### src/rtl/sisc_seq_ctrl_if.sv
// Instruction/data memory handshakes and datapath control strobes between the
// SISC sequencer (master) and the datapath/memory side (slave).
interface sisc_seq_ctrl_if;
  logic [31:0] ir_in;
  logic        imem_ack;
  logic        dmem_ack;
  logic [3:0]  stat;
  logic        imem_req;
  logic        ir_load;
  logic        pc_write;
  logic        pc_sel;
  logic        rf_we;
  logic        rb_sel;
  logic [1:0]  alu_op;
  logic        stat_en;
  logic        wb_sel;
  logic        dmem_req;
  logic        dmem_we;
  logic [31:0] ir;
  logic        halted;
  logic        err;
  logic [2:0]  state;

  modport master (
    input  ir_in, imem_ack, dmem_ack, stat,
    output imem_req, ir_load, pc_write, pc_sel, rf_we, rb_sel, alu_op,
           stat_en, wb_sel, dmem_req, dmem_we, ir, halted, err, state
  );

  modport slave (
    output ir_in, imem_ack, dmem_ack, stat,
    input  imem_req, ir_load, pc_write, pc_sel, rf_we, rb_sel, alu_op,
           stat_en, wb_sel, dmem_req, dmem_we, ir, halted, err, state
  );
endinterface

### src/rtl/sisc_seq_ctrl.sv
// Multi-cycle SISC sequencer: 3 (BRA/NOP), 4 (ALU/STR) or 5 (LOD) cycles per instruction with zero-wait acks.
// Stalls in FETCH/MEM while req waits for ack; a wait of TIMEOUT cycles halts with a sticky err.
module sisc_seq_ctrl #(
  parameter int TIMEOUT = 15,
  parameter int CNT_W   = 8
) (
  input  logic            clk,
  input  logic            rst_f,
  sisc_seq_ctrl_if.master bus
);

  typedef enum logic [2:0] {
    S_RESET  = 3'd0,
    S_FETCH  = 3'd1,
    S_DECODE = 3'd2,
    S_EXEC   = 3'd3,
    S_MEM    = 3'd4,
    S_WB     = 3'd5,
    S_HALT   = 3'd6
  } state_t;

  state_t             state_q, state_d;
  logic [31:0]        ir_q;
  logic [CNT_W-1:0]   cnt_q;
  logic               err_q;

  logic [3:0] opcode, mm;
  logic       is_alu, is_lod, is_str, is_bra, is_hlt, br_taken;
  logic       wait_req, req_ack, timeout_hit;

  assign opcode   = ir_q[31:28];
  assign mm       = ir_q[27:24];
  assign is_alu   = (opcode == 4'h1) || (opcode == 4'h2);
  assign is_lod   = (opcode == 4'h8);
  assign is_str   = (opcode == 4'h9);
  assign is_bra   = (opcode == 4'h4);
  assign is_hlt   = (opcode == 4'hF);
  assign br_taken = (mm == 4'h0) || ((bus.stat & mm) != 4'h0);

  assign wait_req    = (state_q == S_FETCH) || (state_q == S_MEM);
  assign req_ack     = ((state_q == S_FETCH) && bus.imem_ack) ||
                       ((state_q == S_MEM) && bus.dmem_ack);
  // An ack in the final allowed cycle beats the timeout.
  assign timeout_hit = wait_req && !req_ack && (cnt_q == CNT_W'(TIMEOUT - 1));

  always_ff @(posedge clk) begin
    if (rst_f) begin
      state_q <= S_RESET;
      ir_q    <= 32'd0;
      cnt_q   <= '0;
      err_q   <= 1'b0;
    end else begin
      state_q <= state_d;
      if ((state_q == S_FETCH) && bus.imem_ack)
        ir_q <= bus.ir_in;
      if (wait_req && !req_ack)
        cnt_q <= cnt_q + 1'b1;
      else
        cnt_q <= '0;
      if (timeout_hit)
        err_q <= 1'b1;
    end
  end

  always_comb begin
    state_d = state_q;
    case (state_q)
      S_RESET:  state_d = S_FETCH;
      S_FETCH: begin
        if (bus.imem_ack)     state_d = S_DECODE;
        else if (timeout_hit) state_d = S_HALT;
      end
      S_DECODE: state_d = is_hlt ? S_HALT : S_EXEC;
      S_EXEC: begin
        if (is_alu)                 state_d = S_WB;
        else if (is_lod || is_str)  state_d = S_MEM;
        else                        state_d = S_FETCH;
      end
      S_MEM: begin
        if (bus.dmem_ack)     state_d = is_lod ? S_WB : S_FETCH;
        else if (timeout_hit) state_d = S_HALT;
      end
      S_WB:     state_d = S_FETCH;
      S_HALT:   state_d = S_HALT;
      default:  state_d = S_RESET;
    endcase
  end

  // Everything is forced low while rst_f is high so an abort never leaks a strobe.
  always_comb begin
    bus.imem_req = 1'b0;
    bus.ir_load  = 1'b0;
    bus.pc_write = 1'b0;
    bus.pc_sel   = 1'b0;
    bus.rf_we    = 1'b0;
    bus.rb_sel   = 1'b0;
    bus.alu_op   = 2'b00;
    bus.stat_en  = 1'b0;
    bus.wb_sel   = 1'b0;
    bus.dmem_req = 1'b0;
    bus.dmem_we  = 1'b0;
    bus.halted   = 1'b0;
    bus.err      = 1'b0;
    bus.ir       = 32'd0;
    bus.state    = 3'd0;
    if (!rst_f) begin
      bus.state = state_q;
      bus.ir    = ir_q;
      bus.err   = err_q;
      case (state_q)
        S_FETCH: begin
          bus.imem_req = 1'b1;
          bus.ir_load  = bus.imem_ack;
        end
        S_EXEC: begin
          if (is_alu) begin
            bus.alu_op  = (opcode == 4'h1) ? 2'b01 : 2'b10;
            bus.stat_en = 1'b1;
          end else if (is_lod || is_str) begin
            bus.alu_op = 2'b11;
          end else begin
            // BRA and NOP-class instructions retire here.
            bus.pc_write = 1'b1;
            bus.pc_sel   = is_bra && br_taken;
          end
        end
        S_MEM: begin
          bus.dmem_req = 1'b1;
          bus.dmem_we  = is_str;
          bus.rb_sel   = is_str;
          bus.pc_write = is_str && bus.dmem_ack;
        end
        S_WB: begin
          bus.rf_we    = 1'b1;
          bus.wb_sel   = is_lod;
          bus.pc_write = 1'b1;
        end
        S_HALT:  bus.halted = 1'b1;
        default: ;
      endcase
    end
  end

endmodule

### src/flat_wrapper.sv
// flat-port wrapper written by rule: the top's interface ports become plain ports
module sisc_seq_ctrl_flat 
#(
  parameter int TIMEOUT = 15,
  parameter int CNT_W   = 8
)
  (clk, rst_f, bus_ir_in, bus_imem_ack, bus_dmem_ack, bus_stat, bus_imem_req, bus_ir_load, bus_pc_write, bus_pc_sel, bus_rf_we, bus_rb_sel, bus_alu_op, bus_stat_en, bus_wb_sel, bus_dmem_req, bus_dmem_we, bus_ir, bus_halted, bus_err, bus_state);
  sisc_seq_ctrl_if bus_i ();
  input  logic clk;
  input  logic rst_f;
  input wire logic [$bits(bus_i.ir_in)-1:0] bus_ir_in;
  input wire logic [$bits(bus_i.imem_ack)-1:0] bus_imem_ack;
  input wire logic [$bits(bus_i.dmem_ack)-1:0] bus_dmem_ack;
  input wire logic [$bits(bus_i.stat)-1:0] bus_stat;
  output wire logic [$bits(bus_i.imem_req)-1:0] bus_imem_req;
  output wire logic [$bits(bus_i.ir_load)-1:0] bus_ir_load;
  output wire logic [$bits(bus_i.pc_write)-1:0] bus_pc_write;
  output wire logic [$bits(bus_i.pc_sel)-1:0] bus_pc_sel;
  output wire logic [$bits(bus_i.rf_we)-1:0] bus_rf_we;
  output wire logic [$bits(bus_i.rb_sel)-1:0] bus_rb_sel;
  output wire logic [$bits(bus_i.alu_op)-1:0] bus_alu_op;
  output wire logic [$bits(bus_i.stat_en)-1:0] bus_stat_en;
  output wire logic [$bits(bus_i.wb_sel)-1:0] bus_wb_sel;
  output wire logic [$bits(bus_i.dmem_req)-1:0] bus_dmem_req;
  output wire logic [$bits(bus_i.dmem_we)-1:0] bus_dmem_we;
  output wire logic [$bits(bus_i.ir)-1:0] bus_ir;
  output wire logic [$bits(bus_i.halted)-1:0] bus_halted;
  output wire logic [$bits(bus_i.err)-1:0] bus_err;
  output wire logic [$bits(bus_i.state)-1:0] bus_state;
  assign bus_i.ir_in = bus_ir_in;
  assign bus_i.imem_ack = bus_imem_ack;
  assign bus_i.dmem_ack = bus_dmem_ack;
  assign bus_i.stat = bus_stat;
  assign bus_imem_req = bus_i.imem_req;
  assign bus_ir_load = bus_i.ir_load;
  assign bus_pc_write = bus_i.pc_write;
  assign bus_pc_sel = bus_i.pc_sel;
  assign bus_rf_we = bus_i.rf_we;
  assign bus_rb_sel = bus_i.rb_sel;
  assign bus_alu_op = bus_i.alu_op;
  assign bus_stat_en = bus_i.stat_en;
  assign bus_wb_sel = bus_i.wb_sel;
  assign bus_dmem_req = bus_i.dmem_req;
  assign bus_dmem_we = bus_i.dmem_we;
  assign bus_ir = bus_i.ir;
  assign bus_halted = bus_i.halted;
  assign bus_err = bus_i.err;
  assign bus_state = bus_i.state;
  sisc_seq_ctrl #(.TIMEOUT(TIMEOUT), .CNT_W(CNT_W)) u_core (.clk(clk), .rst_f(rst_f), .bus(bus_i));
endmodule
### config.mk
export PLATFORM = asap7
export DESIGN_NAME = sisc_seq_ctrl_flat
export DESIGN_NICKNAME = d
export VERILOG_FILES = /design/src/rtl/sisc_seq_ctrl_if.sv /design/src/rtl/sisc_seq_ctrl.sv /design/src/flat_wrapper.sv
export SDC_FILE = /design/constraint.sdc
export NUM_CORES = 1
export LEC_CHECK = 0
export ABC_AREA = 1
export BUFFER_PORTS_ARGS = -buffer_cell BUFx2_ASAP7_75t_R
export CAP_MARGIN = 5
export CORE_AREA = 1 1 9.7 9.9
export CORNER = WC
export CTS_CLUSTER_DIAMETER = 30
export CTS_CLUSTER_SIZE = 24
export DETAILED_ROUTE_END_ITERATION = 7
export DIE_AREA = 0 0 10.7 10.9
export HOLD_SLACK_MARGIN = 10.0
export PLACE_DENSITY = 0.68
export SLEW_MARGIN = 20
export SYNTH_ARGS = -nofsm -noshare
export SYNTH_HDL_FRONTEND = slang
export SYNTH_SLANG_ARGS = --single-unit
### constraint.sdc
# times in ps, capacitances in fF
create_clock -name clk -period 970 [get_ports clk]
set_clock_uncertainty 15 [all_clocks]
set_input_delay 48.5 -clock clk [delete_from_list [all_inputs] [get_ports clk]]
set_output_delay 48.5 -clock clk [all_outputs]
set_load 5 [all_outputs]
# After elaboration in Yosys (flattened, before gate mapping)
# Index checks and enable logic that the tools add are counted.
# totals
regBits	44
input_bits	40
output_inout_bits	49
word_cells	78
# classes
add_sub_neg	1
eq_ne	13
muxes	41
n_bitwise	2
reduce_logical	17
# ops
operator	n
$mux 32	1
$mux 1	25
$mux 3	8
$pmux 3 s6	1
$eq 4x4->1 const B	3
$mux 2	5
$eq 3x3->1 const B	3
$add 8x1->8 const B	1
$eq 8x4->1 const B	1
$eq 3x2->1 const B	2
$logic_and 1x1->1	6
$logic_or 1x1->1	5
$and 4x4->4	1
$eq 4x1->1 const B	1
$eq 4x2->1 const B	1
$eq 4x3->1 const B	1
$logic_not 4->1	1
$reduce_bool 4->1	1
$reduce_or 2->1	2
$eq 3x1->1 const B	1
$logic_not 3->1	1
$pmux 1 s3	1
$logic_not 1->1	1
$not 1->1	1

# Logic depth before layout (Yosys ltp)
# Gate-level depths: netlist of the first run.
# logic_depth
ltp_word	9
ltp_mapped	8
mapped_depth_nobuf	6

# Worst setup path after synthesis of the first run
# Ideal clock, no wire load.
# synth_path
path_type	register -> output
from	register u_core.state_q[2]
to	output bus_wb_sel
arrival_ps	349.0
required_ps	906.5
setup_slack_ps	557.5
stages_incl_launch_ff	5
n_path_buf	1
cell_sequence	DFFHQNx1 > BUFx12f > NOR2x1 > AND3x1 > AND3x1
# synth_via
elab_chain_len	3
# synth_lines
element	line	text
from (decl)	sisc_seq_ctrl.sv:22	state_t state_q, state_d;
from (signal assigned)	sisc_seq_ctrl.sv:53	state_q <= state_d;
$eq 3x3->1	sisc_seq_ctrl.sv:110	case (state_q)
$mux 1	sisc_seq_ctrl.sv:110	
$mux 1	sisc_seq_ctrl.sv:106	if (!rst_f) begin
to (decl)	flat_wrapper.sv:23	output wire logic [$bits(bus_i.wb_sel)-1:0] bus_wb_sel;
# Every way passes these cells.

# Worst setup path in the final report of the first run
# layout_path
from	register u_core.state_q[2]
to	output bus_ir_load
# layout_via
elab_chain_len	3
# layout_lines
element	line	text
$eq 3x1->1	sisc_seq_ctrl.sv:110	
$mux 1	sisc_seq_ctrl.sv:110	
$mux 1	sisc_seq_ctrl.sv:106	
to (decl)	flat_wrapper.sv:16	output wire logic [$bits(bus_i.ir_load)-1:0] bus_ir_load;
# Every way passes these cells.

==> summary.txt, run 1 <==
Layout
  – Diode count: 0
  – Share of layout cells above drive strength 1: between 50% and 60%
  – Nets@finish: between 400 and 500
  – Area Overhead vs Synth: 37.7%
  – Final Instance Area: between 40 and 50 sq um
  – Post-Layout Cell Count: roughly 450
  – Number of fill cells: around 410

Hold path
  – Worst min path class: in -> reg

Route
  – DRT Pass-1 Iters: 3
  – Routed len/inst: 1.49 um
  – Final wirelength: between 600 and 700 um
  – Via count: 2553
  – Routed Antenna Nets: 0
  – Drt drc: 0
  – Via density: roughly 5.6
  – Initial DRC count: 72

Placement
  – GP Congestion: approximately 0.55
  – Cell Area, Placed: 39.8 sq um
  – Placed Cells: approximately 380
  – Hpwl dp: between 400 and 500 um
  – Count of buffers from port buffering: 88

Clock tree
  – Post-CTS setup buffer count: 0
  – CTS H-tree lvls: 2
  – Post-CTS Hold Buffers: just under 70
  – Clock root buffer master: BUFx2
  – Later-pin clock latency in the skew report: a little over 80 ps
  – PostCTS Resize Cnt: 0
  – CTS tree: done
  – Clock Sink Count: 44
  – CTS buffer count: 5
  – Clock slew at reported path FFs: a little over 60 ps
  – CTS Buffer Depth: 2

Pwr
  – Seq pwr share: 48.0%
  – Clock share of power: a little over a quarter
  – Max VDD drop: 900 uV
  – Comb pwr share: 26.0%
  – Sw Share: 28.9%
  – Leakage power: about 600 nW
  – Overall Power: 0.000107 W
  – P_int: between 0.00007 and 0.00008 W
  – NetSw: roughly 0.00003 W
  – PD cells: roughly 2300 mW/mm^2

Worst setup path
  – Critical path peak fanout: 33
  – Worst Path Buf+Inv: 2
  – WP data arrival: ~520 ps
  – CP Launch Type: register
  – CP max-delay cell: DFFHQNx1
  – Critical-path cell list: NAND3x2 > NOR2x1 > NAND2x1 > INVx2 > BUFx2
  – Critical Path RT: slightly above 900 ps
  – Setup CP Type: reg -> out
  – Slowest stage delay, CP: 153 ps
  – CP top delay family: flip-flops
  – Crit. End Element: output pin

Die
  – Initial Utilization: around 44%
  – FP Rows: 32
  – Die height: between 10 and 15 um
  – Die area: around 120 sq um
  – Die width: between 10 and 15 um
  – I/O pins: approximately 90
  – Core area: ~75 sq um

Synthesis
  – Synth warn: 1
  – Post-Synthesis Net Count: about 280
  – Unique masters post-synth: 27
  – Top-area cell type share of the netlist area: between 30% and 40%
  – Yosys top cell by area: DFFHQNx1
  – Mapped Cells: 239
  – Post-synthesis sequential area ratio: between 30% and 40%
  – Post-Syn Area: between 30 and 40 sq um
  – Mean post-synth cell area: roughly 0.14 sq um
  – Synthesis-stage register bit count: 44
  – Synth area leaders: DFFHQNx1 39%, OA22x2 14%, NOR2x1 14%

GRT
  – M3 usage: between 10 and 15%
  – Top Usage Layer GRT: M2
  – M4 GRT Util: 3.33%
  – Vias in the first global route: between 2000 and 3000
  – GRT overflow: 0
  – Global-route wire length before repair: between 1000 and 1500 um
  – Global routing usage on M2: between 10 and 15%
  – GRT Resource Usage Total: 7.35%
  – Pin count of the biggest net entering global routing: 34

STA
  – Final Critical Period: 583 ps
  – Highest clock rate: approximately 1.7 GHz
  – RSZ-0062 raised after global routing: false
  – Final Cycle Share: 60.1%
  – Worst-margin pin slew: between 200 and 250 ps
  – Fin. Hold Viols: 0
  – Fin Setup TNS: 0 ps
  – Setup violators final: 0
  – Slew Limit Fails: 0
  – WHS: ~24 ps
  – Headroom to the max-slew limit: a little under a third

Run
  – Max Cap Viol: 0

Outcome
  – Outcome: finished, final reports clean
-- cells in the mapped netlist, drive strengths merged --
cell and number:
XOR2 2, DFFHQN 44, AND2 11, OA21 2
NAND3 3, NOR3 5, OA22 33, AO21 3
AOI21 9, AOI211 2, BUF 16, NAND2 11
INV 22, AOI22 1, AND4 2, OAI21 6
NOR2 57, AND3 7, XNOR2 1, OR3 2
-- power groups by stage --
stage	clock network, W	registers [W]	logic [W]
CTS	0.0000282	0.0000513	0.0000278
floorplan	0	0.0000520	0.0000205
global placement	0	0.0000531	0.0000241
global route	0.0000295	0.0000515	0.0000291
detailed placement	0	0.0000531	0.0000242
finish	0.0000277	0.0000512	0.0000277
-- layout by cell type (no fill, tap or decap) --
master / instances
INVx5: 2
INVx2: 1
BUFx2: 164
AND3x1: 7
AOI211x1: 2
AO21x1: 3
OA22x2: 33
NAND3x1: 2
XNOR2x2: 1
AND4x1: 2
OR3x1: 2
NOR3x1: 5
OAI21x1: 6
BUFx4f: 1
AOI22x1: 1
BUFx24: 1
AOI21x1: 9
NAND3x2: 1
DFFHQNx1: 44
NOR2x2: 2
NOR2x1: 55
AND2x2: 11
XOR2x2: 2
OA21x2: 2
NAND2x1: 11
INVx1: 19
-- per-layer routing --
metal	share of wire, %	wire length (um)	up-vias
M1	-	-	1088
M2	36	246	1273
M3	46	313	136
M4	11	71	56
M5	6.7	45	0
M6	0	0	0
M7	0	0	-
-- flip-flops by register name (all words and copies together), names as in the netlist --
register / flops
u_core.err_q: 1
u_core.state_q: 3
u_core.cnt_q: 8
u_core.ir_q: 32
-- logic make-up after synthesis --
family                 count (synthesis)  share of synthesized area [%]
AND/OR/NAND/NOR                       98                           28.4
AO/OA/AOI/OAI                         56                           22.7
XOR/XNOR                               3                           1.45
flip-flops                            44                           38.6
buffers and inverters                 38                           8.87
-- worst reg2reg max path, delay by kind of cell, from the launching register on --
family | cells | stage delay, ps
AND/OR/NAND/NOR | 2 | 107
buffers and inverters | 2 | 149
AO/OA/AOI/OAI | 1 | 68
flip-flops | 1 | 153
-- worst paths after layout --
check	from	to	slack (ps)	cells past startpoint
max	u_core.state_q[2]$_SDFF_PP0_	bus_ir_load	387	5
min	bus_dmem_ack	u_core.state_q[2]$_SDFF_PP0_	24	5
max reg2reg	u_core.state_q[2]$_SDFF_PP0_	u_core.ir_q[29]$_SDFFE_PP0P_	458	5
min reg2reg	u_core.err_q$_SDFFE_PP0P_	u_core.err_q$_SDFFE_PP0P_	67	1
-- metrics by stage --
stage / utilization, % / setup slack, ps
after global routing: 61.3 / 363
after global placement: 53.3 / 459
after detailed placement: 53.3 / 452
final: 61.3 / 387
after CTS: 61.3 / 385
after floorplan: - / 558
-- cell type report --
cell class,count,area [sq um],share of cell area (%)
inverter,22,1.09,2.39
sequential,44,12.8,28.1
multi-input combinational,157,17.4,38.1
timing repair buffer,158,11.5,25.2
tap,64,1.87,4.08
clock buffer,8,0.991,2.17
Power figures use the tool's default switching activity.
==> inputs of run 2 (changes only) <==
Settings changed: ABC_AREA 1 to 0, CORE_AREA 1 1 9.7 9.9 to 1 1 9.5 9.7, DIE_AREA 0 0 10.7 10.9 to 0 0 10.5 10.7, PLACE_DENSITY 0.68 to 0.71.
Clock period 970 ps to 505 ps, I/O delays scaled along.
==> run 2 against run 1 <==
  * Clock power is 100% higher
  * Setup slack worse by 370 ps
  * Global-route usage is 0.91 points higher
  * Sequential share of layout area is 0.49 points lower
  * First-iteration DRC count is 19% lower
  * Via count is 12% higher
  * Final cell count is 3.8% higher
  * Combinational power is 82% higher
  * Flip-flop and latch count stayed put
  * Synthesized cell count is 5.4% lower
  * Largest power group unchanged
  * Core utilization is 4.8 points higher
==> summary.txt, run 2 <==
Placement
  – Count of buffers from port buffering: slightly below 90
  – Hpwl dp: around 480 um
  – Cell Area, Placed: between 30 and 40 sq um
  – GP Congestion: 0.564

Synthesis
  – Ys async rst share: 0%
  – Post-Synthesis Net Count: about 270
  – Mean post-synth cell area: between 0.1 and 0.15 sq um
  – Most common library cells after synthesis: 44 x DFFHQNx1, 39 x NOR2x1, 32 x OA22x2
  – Synthesis-stage register bit count: 44
  – Main synth FF type: DFFHQNx1
  – Most common cell in the netlist: DFFHQNx1
  – Post-synthesis sequential area ratio: roughly two fifths
  – Synth warn: 1
  – Synth area leaders: DFFHQNx1 41%, OA22x2 15%, NOR2x1 11%
  – Yosys top cell by area: DFFHQNx1
  – Top-area cell type share of the netlist area: between 40% and 50%
  – Mapped Cells: around 230
  – Post-Syn Area: around 32 sq um
  – Unique masters post-synth: 32

GRT
  – Global-route wire length before repair: between 1000 and 1500 um
  – GRT Resource Usage Total: 8.26%
  – Pin count of the biggest net entering global routing: 34
  – GRT overflow: 0
  – Vias in the first global route: roughly 2900

Worst setup path
  – CP Launch Type: register
  – Critical-path cell list: NAND2x1 > XNOR2x2 > OA21x2 > OA21x2 > BUFx2
  – Critical path peak fanout: 7
  – CP endpoint: bus_pc_write
  – WP data arrival: between 400 and 500 ps
  – Launch point of the worst path: u_core.ir_q[28]$_SDFFE_PP0P_
  – CP max-delay cell: DFFHQNx1
  – Setup CP Type: reg -> out
  – Worst reg2reg path depth: 5
  – Reg-to-Reg Start: u_core.state_q[1]$_SDFF_PP0_
  – Worst Path Buf+Inv: 1
  – CP Depth: 5
  – Critical Path RT: about 460 ps
  – Crit. End Element: output pin
  – Reg2Reg Capture Point: u_core.ir_q[8]$_SDFFE_PP0P_
  – Slowest stage delay, CP: ~130 ps
  – Most frequent CP cell: OA21x2
  – CP top delay family: flip-flops
  – R2R Setup Slk: 61 ps

Clock tree
  – Later-pin clock latency in the skew report: approximately 82 ps
  – Clock Sink Count: 44
  – CTS Buffer Depth: 2
  – CTS buffer count: 5
  – CTS H-tree lvls: 2
  – PostCTS Resize Cnt: 0
  – CTS tree: done
  – Post-CTS setup buffer count: 0
  – Clock root buffer master: BUFx2
  – Clock slew at reported path FFs: 63 ps

Layout
  – Area Overhead vs Synth: 47.3%
  – Final Instance Area: 46.6 sq um
  – Register with the most flip-flops: u_core.ir_q
  – Regs by FF count: u_core.ir_q x32, u_core.cnt_q x8, u_core.state_q x3
  – Diode count: 0
  – Most frequent cells in the layout: 196 x BUFx2, 44 x DFFHQNx1, 40 x NOR2x1
  – Commonest non-fill, non-tap cell in the layout: BUFx2
  – Largest register FFs: 32
  – Nets@finish: between 400 and 500
  – Share of layout cells above drive strength 1: a little over three fifths

Route
  – Initial DRC count: just under 60
  – Via count: 2849
  – Drt drc: 0
  – DRT Pass-1 Iters: 2
  – Via density: between 6 and 7
  – Final wirelength: 759 um
  – Routed len/inst: 1.61 um
  – Routed Antenna Nets: 0

STA
  – Highest clock rate: approximately 2.0 GHz
  – Final Cycle Share: ~97%
  – RSZ-0062 raised after global routing: false
  – Headroom to the max-slew limit: 40.0%
  – Final Critical Period: about 500 ps
  – Worst-margin pin slew: a little under 200 ps
  – Setup violators final: 0
  – Fin Setup TNS: 0 ps
  – Fin. Hold Viols: 0
  – Slew Limit Fails: 0

Hold path
  – Worst min path class: in -> reg
  – Min-delay src: bus_imem_ack

Pwr
  – Max VDD drop: around 1400 uV
  – Leakage power: 642 nW
  – PD cells: roughly 4300 mW/mm^2

Die
  – I/O pins: roughly 90
  – FP Rows: 31
  – Die area: 112 sq um
  – Initial Utilization: 44.8%
  – Die width: between 10 and 15 um
  – Die height: approximately 11 um
  – Core area: 70.5 sq um

Outcome
  – Outcome: finished, final reports clean

Run
  – Max Cap Viol: 0
## run 2: cell count changes after synthesis, moves of 5 or more
cell	previous run	this run
INVx1	19	14
AOI21x1	9	1
NOR2x1	55	39
AND3x1	7	17
## run 2: tightest hold or removal path, stage by stage
cell and delay (ps):
BUFx2 19, BUFx2 25, OR4x1 25, OAI22x1 12
OA21x2 34
## run 2: where the power goes
part | internal [W] | switching, W
sequential | 0.0000891 | 0.00000442
combinational | 0.0000266 | 0.0000235
clock | 0.0000300 | 0.0000258
## run 2: per-stage QoR
stage	setup WS [ps]	util, %	std cells	hold WS [ps]	power (W)
after floorplan	139	-	226	27.9	0.000126
after global placement	118	54.2	363	53.2	0.000135
after detailed placement	118	54.2	363	53.6	0.000135
after CTS	16.8	65.9	469	12.2	0.000199
after global routing	3.31	66.0	470	13.0	0.000205
final	16.7	66.0	470	14.3	0.000200
## run 2: timing repair
item,CTS,global route
hold endpoints to repair,34,0
hold buffers,99,0
endpoints found under the setup margin,0,1
## run 2: routing by layer
metal	vias up	GRT usage, %	wire length (um)
M7	-	0	0
M2	1466	15.5	263
M3	180	17.4	368
M6	0	0	0
M1	1152	-	-
M5	0	2.79	39
M4	51	4.51	87
## run 2: cell families after synthesis
family / synth area share [%]
buffers and inverters: 8.68
XOR/XNOR: 2.03
AO/OA/AOI/OAI: 22.1
flip-flops: 40.6
AND/OR/NAND/NOR: 26.6
## run 2: worst min-delay path by stage
| stage | slack (ps) | endpoint | cells past startpoint |
|---|---|---|---|
| after floorplan | 28 | u_core.ir_q[5]$_SDFFE_PP0P_ | 1 |
| after global routing | 13 | u_core.state_q[0]$_SDFF_PP0_ | 5 |
| after CTS | 12 | u_core.state_q[0]$_SDFF_PP0_ | 5 |
| after detailed placement | 54 | u_core.ir_q[13]$_SDFFE_PP0P_ | 2 |
| final | 14 | u_core.state_q[0]$_SDFF_PP0_ | 5 |
| after global placement | 53 | u_core.ir_q[21]$_SDFFE_PP0P_ | 2 |
## run 2: final cells by class
type	instances	area, sq um
repair buffers	192	14.0
inverters	16	0.787
flip-flops and latches	44	12.8
fillers	371	24.0
well taps	62	1.81
multi-input cells	149	16.1
clock buffers	7	1.01
==> inputs of run 3 (changes only) <==
Settings changed: RECOVER_POWER set to 25.
==> run 3 against run 2 <==
  * Hold slack got worse by 0.073 ps
  * Critical path depth unchanged
  * Setup slack about the same
  * Clock power about the same
  * Final cell count unchanged
  * Non-clock buffer count unchanged
  * Global-route usage is the same
  * Highest routed layer unchanged
==> summary.txt, run 3 (synthesis results as in run 2) <==
Hold path
  – Worst min path class: in -> reg
  – Min-delay src: bus_imem_ack

Worst setup path
  – CP Launch Type: register
  – Slowest stage delay, CP: between 100 and 150 ps
  – R2R Setup Slk: slightly above 60 ps
  – CP top delay family: flip-flops
  – Critical path peak fanout: 7
  – Worst Path Buf+Inv: 1
  – Critical Path RT: ~460 ps
  – CP max-delay cell: DFFHQNx1
  – Most frequent CP cell: OA21x2
  – Critical-path cell list: NAND2x1 > XNOR2x2 > OA21x2 > OA21x2 > BUFx2
  – Reg-to-Reg Start: u_core.state_q[1]$_SDFF_PP0_
  – Crit. End Element: output pin
  – WP data arrival: 448 ps
  – Setup CP Type: reg -> out
  – Launch point of the worst path: u_core.ir_q[28]$_SDFFE_PP0P_

Route
  – Via density: 6.07
  – Final wirelength: around 760 um
  – DRT Pass-1 Iters: 2
  – Via count: 2851
  – Drt drc: 0
  – Routed len/inst: about 1.6 um
  – Routed Antenna Nets: 0
  – Initial DRC count: between 50 and 60

Pwr
  – Overall Power: about 0.0002 W
  – Max VDD drop: 1390 uV
  – Leakage power: 642 nW
  – PD cells: between 4000 and 5000 mW/mm^2

Layout
  – Diode count: 0
  – Regs by FF count: u_core.ir_q x32, u_core.cnt_q x8, u_core.state_q x3
  – Register with the most flip-flops: u_core.ir_q
  – Area Overhead vs Synth: 47.3%
  – Nets@finish: 448
  – Post-Layout Cell Count: 470
  – Share of layout cells above drive strength 1: around 63%
  – Commonest non-fill, non-tap cell in the layout: BUFx2
  – Largest register FFs: 32
  – Most frequent cells in the layout: 197 x BUFx2, 44 x DFFHQNx1, 40 x NOR2x1

STA
  – Final Cycle Share: a little over nine tenths
  – Headroom to the max-slew limit: 30.3%
  – Setup violators final: 0
  – Final Critical Period: approximately 490 ps
  – WHS: approximately 14 ps
  – Worst-margin pin slew: between 200 and 250 ps
  – Fin Setup TNS: 0 ps
  – Slew Limit Fails: 0
  – RSZ-0062 raised after global routing: false
  – Fin. Hold Viols: 0
  – Highest clock rate: around 2 GHz

Outcome
  – Outcome: finished, final reports clean

Clock tree
  – CTS buffer count: 5
  – Clock Sink Count: 44
  – Later-pin clock latency in the skew report: 82 ps
  – CTS tree: done
  – Clock slew at reported path FFs: 63 ps
  – Clock root buffer master: BUFx2
  – CTS H-tree lvls: 2
  – CTS Buffer Depth: 2

GRT
  – Global-route wire length before repair: 1220 um
  – GRT overflow: 0
  – GRT Resource Usage Total: under 10%
  – Vias in the first global route: between 2000 and 3000
  – Pin count of the biggest net entering global routing: 34

Die
  – Die width: between 10 and 15 um
  – Initial Utilization: between 40% and 50%
  – Core area: a little over 70 sq um
  – Die area: between 100 and 150 sq um
  – Die height: around 11 um
  – FP Rows: 31
  – I/O pins: 89

Placement
  – Count of buffers from port buffering: 88
  – Hpwl dp: 483 um
  – Placed Cells: between 300 and 400
  – GP Congestion: between 0.5 and 0.6

Run
  – Max Cap Viol: 0
run 3: timing repair:
action / in CTS / in global routing
endpoints found under the setup margin: 0 / 1
hold endpoints to repair: 34 / 0
hold buffers: 99 / 0
setup buffers: 0 / 0
resized for setup: 0 / 0
run 3: final cells by class:
cell class	count	area, sq um
sequential	44	12.8
tap	62	1.81
multi-input combinational	149	16.1
timing repair buffer	192	14.0
inverter	16	0.787
fill	372	24.0
clock buffer	7	1.01
run 3: where the power goes:
part	internal (W)	switching (W)
Clock	0.0000300	0.0000258
Sequential	0.0000891	0.00000442
Combinational	0.0000266	0.0000235
Total	0.000146	0.0000537
run 3: tightest hold or removal path: cells and delay by family:
family	cells	cell delay [ps]
simple gates	1	25
buf+inv	2	44
compound gates	2	47
run 3: metrics by stage:
step | cell area (sq um) | setup slack, ps | util [%]
floorplan | 31.6 | 139 | -
global placement | 38.2 | 118 | 54.2
detailed placement | 38.2 | 118 | 54.2
CTS | 46.5 | 16.8 | 65.9
global route | 46.5 | 3.31 | 66.0
finish | 46.5 | 16.6 | 66.0
run 3: worst paths after layout:
check                                       to  cells after the start
setup / recovery                  bus_pc_write                      5
hold / removal    u_core.state_q[0]$_SDFF_PP0_                      5
setup reg to reg   u_core.ir_q[8]$_SDFFE_PP0P_                      5
hold reg to reg     u_core.cnt_q[6]$_SDFF_PP0_                      2
run 3: per-layer routing:
metal  vias to the layer above  part of all wire (%)  wire length [um]  track usage (%)
M1                        1152                     -                 -                -
M2                        1468                    35               263             15.5
M3                         180                    48               368             17.4
M4                          51                    11                87             4.51
M5                           0                   5.1                39             2.79
M6                           0                     0                 0                0
M7                           -                     0                 0                0
